$ cat src/rtl/dyn_part_pkg.sv
// Shared types and state-packing helpers for the dynamic-partition stepper.
// Packed state layout: {phase, cnt[NUM_PART-1], ..., cnt[0]}.
package dyn_part_pkg;

  typedef enum logic [1:0] {S_IDLE, S_RUN, S_HIT, S_TIMEOUT} fsm_e;

  localparam bit MODE_WRAP = 1'b0;
  localparam bit MODE_SAT  = 1'b1;

  // Widest packed state the helpers accept; callers zero-extend into it.
  localparam int MAX_ST_W = 256;

  function automatic logic [31:0] get_cnt(input logic [MAX_ST_W-1:0] st,
                                          input int idx, input int cnt_w);
    logic [MAX_ST_W-1:0] sh;
    sh = st >> (idx * cnt_w);
    get_cnt = 32'(sh & ((MAX_ST_W'(1) << cnt_w) - MAX_ST_W'(1)));
  endfunction

  function automatic logic [31:0] get_phase(input logic [MAX_ST_W-1:0] st,
                                            input int num_part, input int cnt_w);
    get_phase = 32'(st >> (num_part * cnt_w));
  endfunction

endpackage

$ cat src/rtl/dyn_part_counter.sv
// One partition counter slice: loads, or increments (wrap or saturate) when selected.
module dyn_part_counter
  import dyn_part_pkg::*;
#(
  parameter int CNT_W = 3
) (
  input  logic             clk,
  input  logic             rst,
  input  logic             load,
  input  logic [CNT_W-1:0] load_val,
  input  logic             step,
  input  logic             inc,
  input  logic             sat,
  output logic [CNT_W-1:0] cnt,
  output logic [CNT_W-1:0] cnt_nxt
);

  logic [CNT_W-1:0] cnt_q;
  logic [CNT_W-1:0] inc_val;

  assign inc_val = (sat && (&cnt_q)) ? cnt_q : cnt_q + CNT_W'(1);
  // Look-ahead value lets the top compare the post-step state before it is committed.
  assign cnt_nxt = inc ? inc_val : cnt_q;
  assign cnt     = cnt_q;

  always_ff @(posedge clk or posedge rst) begin
    if (rst)              cnt_q <= '0;
    else if (load)        cnt_q <= load_val;
    else if (step && inc) cnt_q <= inc_val;
  end

endmodule

$ cat src/rtl/dyn_partition_stepper.sv
// Bounded sequential stepper: round-robin counter increments from a loaded state
// until the state equals the target (hit) or the step bound expires (timeout).
module dyn_partition_stepper
  import dyn_part_pkg::*;
#(
  parameter int NUM_PART  = 2,
  parameter int CNT_W     = 3,
  parameter int SAT_MODE  = 0,
  parameter int MAX_STEPS = 16,
  parameter int PH_W      = $clog2(NUM_PART),
  parameter int ST_W      = NUM_PART*CNT_W + PH_W,
  parameter int SC_W      = $clog2(MAX_STEPS+1)
) (
  input  logic            clk,
  input  logic            rst,
  input  logic            start,
  input  logic [ST_W-1:0] init_state,
  input  logic [ST_W-1:0] target_state,
  input  logic            step_en,
  output logic [ST_W-1:0] state,
  output logic [PH_W-1:0] active,
  output logic            busy,
  output logic            hit,
  output logic            timeout,
  output logic [SC_W-1:0] step_count
);

  localparam int CW = NUM_PART*CNT_W;

  fsm_e fsm_q, fsm_d;
  logic [PH_W-1:0] phase_q, phase_nxt, ld_phase_raw, ld_phase;
  logic [SC_W-1:0] sc_q;
  logic [NUM_PART-1:0][CNT_W-1:0] cnt_q, cnt_nxt;
  logic [ST_W-1:0] ld_st, step_st;
  logic start_acc, do_step, last_step;

  assign start_acc = start && (fsm_q != S_RUN);
  assign do_step   = (fsm_q == S_RUN) && step_en;
  assign last_step = (32'(sc_q) + 1) == MAX_STEPS;

  // Out-of-range phase in the loaded state folds back to partition 0.
  assign ld_phase_raw = PH_W'(get_phase(MAX_ST_W'(init_state), NUM_PART, CNT_W));
  assign ld_phase     = (32'(ld_phase_raw) >= NUM_PART) ? '0 : ld_phase_raw;
  assign ld_st        = {ld_phase, init_state[CW-1:0]};

  assign phase_nxt = (32'(phase_q) == NUM_PART-1) ? '0 : phase_q + PH_W'(1);
  assign step_st   = {phase_nxt, cnt_nxt};

  for (genvar i = 0; i < NUM_PART; i++) begin : g_part
    dyn_part_counter #(.CNT_W(CNT_W)) u_cnt (
      .clk      (clk),
      .rst      (rst),
      .load     (start_acc),
      .load_val (CNT_W'(get_cnt(MAX_ST_W'(init_state), i, CNT_W))),
      .step     (do_step),
      .inc      (32'(phase_q) == i),
      .sat      (SAT_MODE != 0),
      .cnt      (cnt_q[i]),
      .cnt_nxt  (cnt_nxt[i])
    );
  end

  always_ff @(posedge clk or posedge rst) begin
    if (rst) begin
      phase_q <= '0;
      sc_q    <= '0;
    end else if (start_acc) begin
      phase_q <= ld_phase;
      sc_q    <= '0;
    end else if (do_step) begin
      phase_q <= phase_nxt;
      sc_q    <= sc_q + SC_W'(1);
    end
  end

  always_ff @(posedge clk or posedge rst) begin
    if (rst) fsm_q <= S_IDLE;
    else     fsm_q <= fsm_d;
  end

  // Hit takes priority over timeout when the final permitted step lands on target.
  always_comb begin
    fsm_d = fsm_q;
    case (fsm_q)
      S_RUN: begin
        if (step_en) begin
          if (step_st == target_state) fsm_d = S_HIT;
          else if (last_step)          fsm_d = S_TIMEOUT;
        end
      end
      default: begin
        if (start) fsm_d = (ld_st == target_state) ? S_HIT : S_RUN;
      end
    endcase
  end

  always_comb begin
    busy    = (fsm_q == S_RUN);
    hit     = (fsm_q == S_HIT);
    timeout = (fsm_q == S_TIMEOUT);
  end

  assign state      = {phase_q, cnt_q};
  assign active     = phase_q;
  assign step_count = sc_q;

endmodule

$ cat config.mk
export PLATFORM = ihp-sg13g2
export DESIGN_NAME = dyn_partition_stepper
export DESIGN_NICKNAME = d
export VERILOG_FILES = /design/src/rtl/dyn_part_pkg.sv /design/src/rtl/dyn_part_counter.sv /design/src/rtl/dyn_partition_stepper.sv
export SDC_FILE = /design/constraint.sdc
export NUM_CORES = 1
export LEC_CHECK = 0
export BUFFER_PORTS_ARGS = -buffer_cell sg13g2_buf_2
export CORE_AREA = 20 20 83 86
export DETAILED_ROUTE_END_ITERATION = 6
export DIE_AREA = 0 0 103 106
export GPL_ROUTABILITY_DRIVEN = 0
export PLACE_DENSITY = 0.71
export SYNTH_ARGS = -nofsm -noshare
export SYNTH_HDL_FRONTEND = slang
export SYNTH_SLANG_ARGS = --single-unit
export TNS_END_PERCENT = 100
$ cat constraint.sdc
create_clock -name clk -period 1.45 [get_ports clk]
set_clock_uncertainty 0.05 [all_clocks]
set_input_delay 0.2175 -clock clk [delete_from_list [all_inputs] [get_ports clk]]
set_output_delay 0.2175 -clock clk [all_outputs]
set_load 0.02 [all_outputs]
==> results of run 1 <==
==> area by class of cell <==
cell class	instances	area [um^2]	area share, %
Sequential cell	14	686	33.1
Timing Repair Buffer	37	330	15.9
Multi-Input combinational cell	93	974	47.0
Clock buffer	3	27.2	1.31
Inverter	10	54.4	2.63
==> critical path: cells and delay by family (launching register included) <==
kind / cells / cell delay, ns
xor gates and xnor gates: 1 / 0.21
and+or+nand+nor: 3 / 0.38
AOI/OAI and AO/OA: 2 / 0.27
DFF: 1 / 0.25
==> cells by family (layout without fill, tap and decap cells) <==
logic type	after synthesis	count (layout)	synth area share (%)
xor+xnor	18	18	15.0
buf+inv	14	50	4.89
simple gates	52	52	26.8
mux	2	2	2.08
compound gates	21	21	12.0
flops	14	14	39.3
==> registers in the layout, summed over array words and instances, names as in the netlist <==
name,flops
active,1
step_count,5
fsm_q,2
g_part.u_cnt.cnt,6
==> where the power goes <==
part           total, W  internal [W]  switching, W
Sequential     0.000955      0.000791      0.000164
Combinational  0.000977      0.000423      0.000554
Clock          0.000120     0.0000419     0.0000778
Total           0.00205       0.00126      0.000796
==> layer usage <==
layer | GRT usage, % | routed length (um) | vias to the layer above
Metal4 | 0 | 64 | 2
Metal3 | 7.18 | 1610 | 17
Metal2 | 13.1 | 2140 | 415
Metal1 | - | - | 492
Metal5 | 0 | 6 | -
==> worst min path at each step <==
stage	startpoint	endpoint	slack [ns]	cells after the start
finish	init_state[3]	g_part[1].u_cnt.cnt[0]$_DFFE_PP0P_	0.15	3
CTS	init_state[3]	g_part[1].u_cnt.cnt[0]$_DFFE_PP0P_	0.14	3
global placement	step_count[1]$_DFFE_PP0P_	step_count[1]$_DFFE_PP0P_	0.28	1
floorplan	init_state[6]	active$_DFFE_PP0P_	0.26	2
global route	init_state[3]	g_part[1].u_cnt.cnt[0]$_DFFE_PP0P_	0.14	3
detailed placement	step_count[1]$_DFFE_PP0P_	step_count[1]$_DFFE_PP0P_	0.29	1
==> stage by stage <==
stage / total power, W / instance area [um^2] / hold slack [ns] / util, %
floorplan: 0.00161 / 1750 / 0.263 / -
CTS: 0.00206 / 2070 / 0.142 / 54.9
detailed placement: 0.00193 / 2040 / 0.289 / 54.2
global placement: 0.00190 / 2040 / 0.285 / 54.2
finish: 0.00205 / 2070 / 0.153 / 54.9
global route: 0.00218 / 2070 / 0.141 / 54.9
==> cell usage after synthesis (2+ instances only) <==
library cell | count | area (um^2)
mux2_1 | 2 | 36.3
a22oi_1 | 2 | 21.7
nand3_1 | 3 | 27.2
a21oi_1 | 5 | 45.4
o21ai_1 | 11 | 99.8
xor2_1 | 7 | 102
a221oi_1 | 2 | 29.0
nand2b_1 | 2 | 18.1
nor2_1 | 11 | 79.8
and2_1 | 4 | 36.3
buf_1 | 3 | 21.8
xnor2_1 | 11 | 160
nand2_1 | 10 | 72.6
nor3_1 | 6 | 54.4
nand4_1 | 4 | 43.5
dfrbpq_1 | 14 | 686
nor2_2 | 2 | 21.8
nor2b_1 | 4 | 36.3
inv_1 | 10 | 54.4
==> impl_metrics.toml, run 1 <==
[sta]
drv_fanout = 0
hold_viol_final = 0
tightest_slew_ns = 0.217
worst_slack_ns = 0.174
setup_tns_ns = 0
slew_headroom_pct = 91.4
slew_violations = 0
fmax_mhz = 784
setup_viol = 0
finalCriticalPeriod_ns = 1.28
rsz0062_at_grt = "no"
period_share_pct = 88.0

[hold_path]
hp-class = "in2reg"

[floorplanning]
io-pin-count = 34
taps = 0
start_util_pct = 46.3
row_count = 16
fp.dieW_um = 103
dieHeight_um = 106
coreArea_mm2 = 0.00377
dieArea_mm2 = 0.0109

[setup_path]
cp.arrival_ns = 1.28
startpoint = "g_part[1].u_cnt.cnt[2]$_DFFE_PP0P_"
cp.required_ns = 1.45
crit_slowest_cell = "dfrbpq_1"
r2r_setup_slack_ns = 0.17
worstSetupEndpoint = "fsm_q[1]$_DFFE_PP0P_"
critPathCaptureType = "flip-flop"
slowest_delay_ns = 0.25
worstReg2RegEnd = "fsm_q[1]$_DFFE_PP0P_"
rr_startpoint = "g_part[1].u_cnt.cnt[2]$_DFFE_PP0P_"
path_class = "reg2reg"
worstPathMaxFanout = 4
start_kind = "flip-flop"
crit_chain = "xor2_1, and4_1, o21ai_1, a221oi_1, nor2_1, nor3_2"
reg2reg_depth = 6

[placement]
place_ws_ns = 0.194
dp_hpwl_mm = 3.12
placed_cells = 154
numPortBuffers = 33

[layout]
antenna-diode-count = 0
fill_cells = 237
finalNonFillerCells = 157
final_cell_mix = "buf_2 (37), dfrbpq_1 (14), nor2_1 (11), o21ai_1 (11), xnor2_1 (11)"
layout_commonest_cell = "buf_2"
area_growth_pct = 18.7
nets = 177
drive_gt1_share_pct = 26.1

[routing]
viasPerCell = 5.90
drc_errors = 0
drtAntennaViolNets = 0
vias = 926
detail_route.wl_per_cell_um = 24.4
first_pass_iters = 4
drt-initial-drc-count = 60
totalWireLength_mm = 3.83

[power]
power.leakage_nw = 113
peakVddDrop_uv = 10500
power.density_mw_per_mm2 = 990

[clock_network]
cts_tree = "built"
insertion_delay_ns = 0.18
cts_max_level = 1
cts_buffer_depth = 2
cts_num_sinks = 14
cts_hold_buffers = 0
cts_resized = 0
clockRootBuffer = "buf_2"
postCtsSetupBuffers = 0
cts_buffers = 3
path_clk_slew_ns = 0.08

[synth]
ys_ff_latch = 14
yosys_warnings = 1
syn_nets = 139
syn-instance-count = 121
syn_area_per_cell_um2 = 14.4
seq_area_frac_synth_pct = 39.3
synth.distinct_cells = 27
ys.flop_type = "dfrbpq_1"
netlist_area_mm2 = 0.00175

[grt]
antenna_found_initial = 0
grt_max_degree = 9
overflow = 0
grt_pass1_vias = 898
grt_use_total_pct = 4.86
grt_pass1_wl_mm = 5.82

[outcome]
outcome = "complete, no violations"

[job]
drv_cap = 0
Power figures use the tool's default switching activity.
==> inputs of run 2 (changes only) <==
--- a/config.mk
+++ b/config.mk
@@ -5,12 +5,12 @@
 export SDC_FILE = /design/constraint.sdc
 export NUM_CORES = 1
 export LEC_CHECK = 0
-export BUFFER_PORTS_ARGS = -buffer_cell sg13g2_buf_2
 export CORE_AREA = 20 20 83 86
+export CTS_BUF_LIST = sg13g2_buf_16
 export DETAILED_ROUTE_END_ITERATION = 6
 export DIE_AREA = 0 0 103 106
+export DONT_BUFFER_PORTS = 1
 export GPL_ROUTABILITY_DRIVEN = 0
-export PLACE_DENSITY = 0.71
 export SYNTH_ARGS = -nofsm -noshare
 export SYNTH_HDL_FRONTEND = slang
 export SYNTH_SLANG_ARGS = --single-unit
==> impl_metrics.toml, run 2 (synthesis results as in run 1) <==
[outcome]
outcome = "complete, no violations"

[power]
power.density_mw_per_mm2 = 1160
power.leakage_nw = 125
peakVddDrop_uv = 26700

[hold_path]
hp-class = "in2reg"

[layout]
largest_reg_flops = 6
layout_commonest_cell = "dfrbpq_1"
drive_gt1_share_pct = 7.09
fin_area_mm2 = 0.00191
nets = 147
antenna-diode-count = 0
area_growth_pct = 9.15
final_cell_mix = "dfrbpq_1 (14), nor2_1 (11), o21ai_1 (11), xnor2_1 (11)"

[sta]
finalCriticalPeriod_ns = 1.24
drv_fanout = 0
setup_tns_ns = 0
period_share_pct = 85.5
tightest_slew_ns = 0.251
setup_viol = 0
worst_slack_ns = 0.211
slew_violations = 0
rsz0062_at_grt = "no"
slew_headroom_pct = 90.0
hold_slack_ns = 0.142
fmax_mhz = 807
hold_viol_final = 0

[placement]
dp_hpwl_mm = 3.00
numPortBuffers = 0
placed_cell_area_mm2 = 0.00177
place_ws_ns = 0.223

[setup_path]
cp.required_ns = 1.40
cp.arrival_ns = 1.19
startpoint = "g_part[1].u_cnt.cnt[1]$_DFFE_PP0P_"
path_class = "reg2reg"
crit_chain = "xor2_1, a21oi_1, nand4_1, a221oi_1, nor2_1, nor3_2"
critPathCaptureType = "flip-flop"
r2r_setup_slack_ns = 0.21
worstReg2RegEnd = "fsm_q[1]$_DFFE_PP0P_"
worstSetupEndpoint = "fsm_q[1]$_DFFE_PP0P_"
reg2reg_depth = 6
worstPathMaxFanout = 7
crit_slowest_cell = "dfrbpq_1"
rr_startpoint = "g_part[1].u_cnt.cnt[1]$_DFFE_PP0P_"
start_kind = "flip-flop"
slowest_delay_ns = 0.32

[clock_network]
cts_hold_buffers = 0
insertion_delay_ns = 0.12
path_clk_slew_ns = 0.02
clockRootBuffer = "buf_16"
cts_buffer_depth = 2
cts_resized = 0
cts_tree = "built"
cts_max_level = 1
cts_num_sinks = 14
cts_buffers = 3
postCtsSetupBuffers = 0

[floorplanning]
dieArea_mm2 = 0.0109
row_count = 16
io-pin-count = 34
coreArea_mm2 = 0.00377
start_util_pct = 46.3
fp.dieW_um = 103
taps = 0
dieHeight_um = 106

[routing]
drtAntennaViolNets = 0
first_pass_iters = 4
drt-initial-drc-count = 49
totalWireLength_mm = 3.66
detail_route.wl_per_cell_um = 28.8
drc_errors = 0
viasPerCell = 6.55
vias = 832

[grt]
antenna_found_initial = 0
grt_pass1_vias = 831
overflow = 0
grt_use_total_pct = 4.83
grt_pass1_wl_mm = 5.66
grt_max_degree = 9

[job]
drv_cap = 0
==> run 2: cell types whose count changed in the layout (fill, tap and decap cells not counted) <==
cell    delta
buf_1      +2
buf_16     +3
buf_2     -35
==> run 2: worst min path at each step <==
stage	from	cells after the start	to	slack (ns)
2_1_floorplan	init_state[6]	2	active$_DFFE_PP0P_	0.26
3_3_place_gp	init_state[4]	2	g_part[1].u_cnt.cnt[1]$_DFFE_PP0P_	0.27
3_5_place_dp	init_state[4]	2	g_part[1].u_cnt.cnt[1]$_DFFE_PP0P_	0.27
4_1_cts	init_state[4]	2	g_part[1].u_cnt.cnt[1]$_DFFE_PP0P_	0.14
5_1_grt	init_state[4]	2	g_part[1].u_cnt.cnt[1]$_DFFE_PP0P_	0.15
6_report	init_state[4]	2	g_part[1].u_cnt.cnt[1]$_DFFE_PP0P_	0.14
==> run 2: per-layer routing <==
layer	vias up	wire length (um)	track usage, %
Metal1	432	-	-
Metal2	382	2020	13.2
Metal3	18	1570	7.01
Metal4	0	78	0
Metal5	-	0	0
==> run 2: layout make-up <==
type / count / area (um^2)
sequential: 14 / 686
multi-input combinational: 93 / 974
fill: 227 / 1870
clock buffer: 3 / 136
timing repair buffer: 7 / 54.4
inverter: 10 / 54.4
==> run 2: worst max-delay path: cells and delay by family (launching register included) <==
| family | cells | cell delay (ns) |
|---|---|---|
| flops | 1 | 0.32 |
| simple gates | 3 | 0.30 |
| compound gates | 2 | 0.29 |
| xor+xnor | 1 | 0.15 |
==> run 2: power by group <==
group / switching, W / internal [W] / total [W]
clock network: 0.000111 / 0.000301 / 0.000412
logic: 0.000446 / 0.000328 / 0.000775
registers: 0.000222 / 0.000800 / 0.00102
total: 0.000779 / 0.00143 / 0.00221
==> run 2: through the flow <==
stage / util [%] / power, W / std cells
after global routing: 50.5 / 0.00235 / 127
after detailed placement: 46.9 / 0.00180 / 124
after floorplan: - / 0.00161 / 121
after global placement: 46.9 / 0.00178 / 124
final: 50.5 / 0.00221 / 127
after CTS: 50.5 / 0.00223 / 127
==> inputs of run 3 (changes only) <==
--- a/config.mk
+++ b/config.mk
@@ -11,6 +11,7 @@
 export DIE_AREA = 0 0 103 106
 export DONT_BUFFER_PORTS = 1
 export GPL_ROUTABILITY_DRIVEN = 0
+export SETUP_SLACK_MARGIN = 0.5
 export SYNTH_ARGS = -nofsm -noshare
 export SYNTH_HDL_FRONTEND = slang
 export SYNTH_SLANG_ARGS = --single-unit
==> impl_metrics.toml, run 3 (synthesis results as in run 1) <==
[layout]
fill_cells = 214
multiInputGateArea_mm2 = 0.00103
postLayoutCoreUtil_pct = 58.4
final_cell_mix = "buf_1 (21), o21ai_1 (11), xnor2_1 (11), dfrbpq_1 (11), inv_1 (10)"
antenna-diode-count = 0
area_growth_pct = 26.2
nets = 171
drive_gt1_share_pct = 21.7
largest_reg_flops = 6
register_area_um2 = 691
layout_commonest_cell = "buf_1"

[clock_network]
cts_hold_buffers = 0
path_clk_slew_ns = 0.02
insertion_delay_ns = 0.12
cts_buffers = 3
cts_num_sinks = 14
cts_tree = "built"
cts_buffer_depth = 2
cts_max_level = 1
clockRootBuffer = "buf_16"

[setup_path]
r2r_setup_slack_ns = 0.23
worstPathMaxFanout = 4
start_kind = "flip-flop"
rr_startpoint = "g_part[1].u_cnt.cnt[2]$_DFFE_PP0P_"
reg2reg_depth = 7
crit_slowest_cell = "a221oi_1"
crit_chain = "xor2_1, buf_4, nor3_2, a22oi_1, a221oi_1, buf_1, o21ai_1"
critPathCaptureType = "flip-flop"
crit_buf_inv = 2
path_class = "reg2reg"
cp.arrival_ns = 1.17
slowest_delay_ns = 0.24
cp_top_family = "compound AO/OA/AOI/OAI gates"
worstReg2RegEnd = "fsm_q[0]$_DFFE_PP0P_"
cp.required_ns = 1.40

[sta]
hold_viol_final = 0
fmax_mhz = 819
tightest_slew_ns = 0.229
slew_violations = 0
rsz0062_at_grt = "yes"
finalCriticalPeriod_ns = 1.22
setup_tns_ns = 0
setup_viol = 0
period_share_pct = 84.2
drv_fanout = 0
slew_headroom_pct = 90.9

[hold_path]
holdPathStages = 2
hp-class = "in2reg"
hold_path_end = "active$_DFFE_PP0P_"
hold_start = "init_state[6]"

[floorplanning]
coreArea_mm2 = 0.00377
start_util_pct = 46.3
row_count = 16
dieArea_mm2 = 0.0109
dieHeight_um = 106
io-pin-count = 34
taps = 0
fp.dieW_um = 103

[power]
power.leakage_nw = 111
power.density_mw_per_mm2 = 1150
peakVddDrop_uv = 5110

[routing]
detail_route.wl_per_cell_um = 28.2
drt-initial-drc-count = 57
first_pass_iters = 4
viasPerCell = 6.34
vias = 964
totalWireLength_mm = 4.28
drc_errors = 0
drtAntennaViolNets = 0

[placement]
dp_hpwl_mm = 2.87
numPortBuffers = 0

[job]
drv_cap = 0

[grt]
overflow = 0
grt_max_degree = 9
grt_pass1_vias = 949
grt_use_total_pct = 5.47
grt_pass1_wl_mm = 6.51
antenna_found_initial = 0

[outcome]
outcome = "complete, no violations"
run 3: changes by cell type in the layout (fill, tap and decap cells not counted), sizes merged:
| cell | delta |
|---|---|
| inv | +1 |
| buf | +24 |
run 3: repair_timing:
item,in CTS,in global routing
setup buffers,21,5
resized for setup,16,7
setup endpoints to repair,14,14
pin swaps,11,7
run 3: layout make-up:
class                           count  area share (%)
Clock buffer                        3            6.18
Inverter                           10            2.72
Timing Repair Buffer               31            12.6
Sequential cell                    14            31.4
Multi-Input combinational cell     93            46.9
Clock inverter                      1           0.247
run 3: worst reg2reg max path, stage by stage (launching register included):
cell,delay (ns)
dfrbpq_2,0.23
xor2_1,0.13
buf_4,0.10
nor3_2,0.09
a22oi_1,0.09
a221oi_1,0.24
buf_1,0.12
o21ai_1,0.06
run 3: worst max path at each step:
| stage | startpoint | to | depth (start not counted) | slack, ns |
|---|---|---|---|---|
| 4_1_cts | g_part[1].u_cnt.cnt[2]$_DFFE_PP0P_ | fsm_q[1]$_DFFE_PP0P_ | 6 | 0.23 |
| 3_3_place_gp | g_part[1].u_cnt.cnt[2]$_DFFE_PP0P_ | fsm_q[1]$_DFFE_PP0P_ | 6 | 0.21 |
| 6_report | g_part[1].u_cnt.cnt[2]$_DFFE_PP0P_ | fsm_q[0]$_DFFE_PP0P_ | 7 | 0.23 |
| 2_1_floorplan | g_part[1].u_cnt.cnt[2]$_DFFE_PP0P_ | fsm_q[1]$_DFFE_PP0P_ | 6 | 0.36 |
| 3_5_place_dp | g_part[1].u_cnt.cnt[2]$_DFFE_PP0P_ | fsm_q[1]$_DFFE_PP0P_ | 6 | 0.20 |
| 5_1_grt | g_part[1].u_cnt.cnt[2]$_DFFE_PP0P_ | fsm_q[1]$_DFFE_PP0P_ | 7 | 0.14 |
run 3: metal layers:
| metal | up-vias | global-route usage, % | routed length [um] |
|---|---|---|---|
| Metal1 | 483 | - | - |
| Metal2 | 452 | 15.3 | 2360 |
| Metal3 | 29 | 7.77 | 1750 |
| Metal4 | 0 | 0 | 168 |
| Metal5 | - | 0 | 0 |
run 3: stage by stage:
step | instances | total power [W] | instance area, um^2 | hold slack (ns) | setup slack [ns]
global route | 152 | 0.00267 | 2200 | 0.142 | 0.136
detailed placement | 122 | 0.00179 | 1760 | 0.271 | 0.202
CTS | 147 | 0.00244 | 2140 | 0.139 | 0.229
finish | 152 | 0.00252 | 2200 | 0.145 | 0.229
floorplan | 121 | 0.00162 | 1750 | 0.263 | 0.355
global placement | 122 | 0.00178 | 1760 | 0.268 | 0.208
run 3: report_power, final:
group,switching (W),internal [W]
clock network,0.000111,0.000303
logic,0.000548,0.000509
registers,0.000245,0.000807
total,0.000905,0.00162
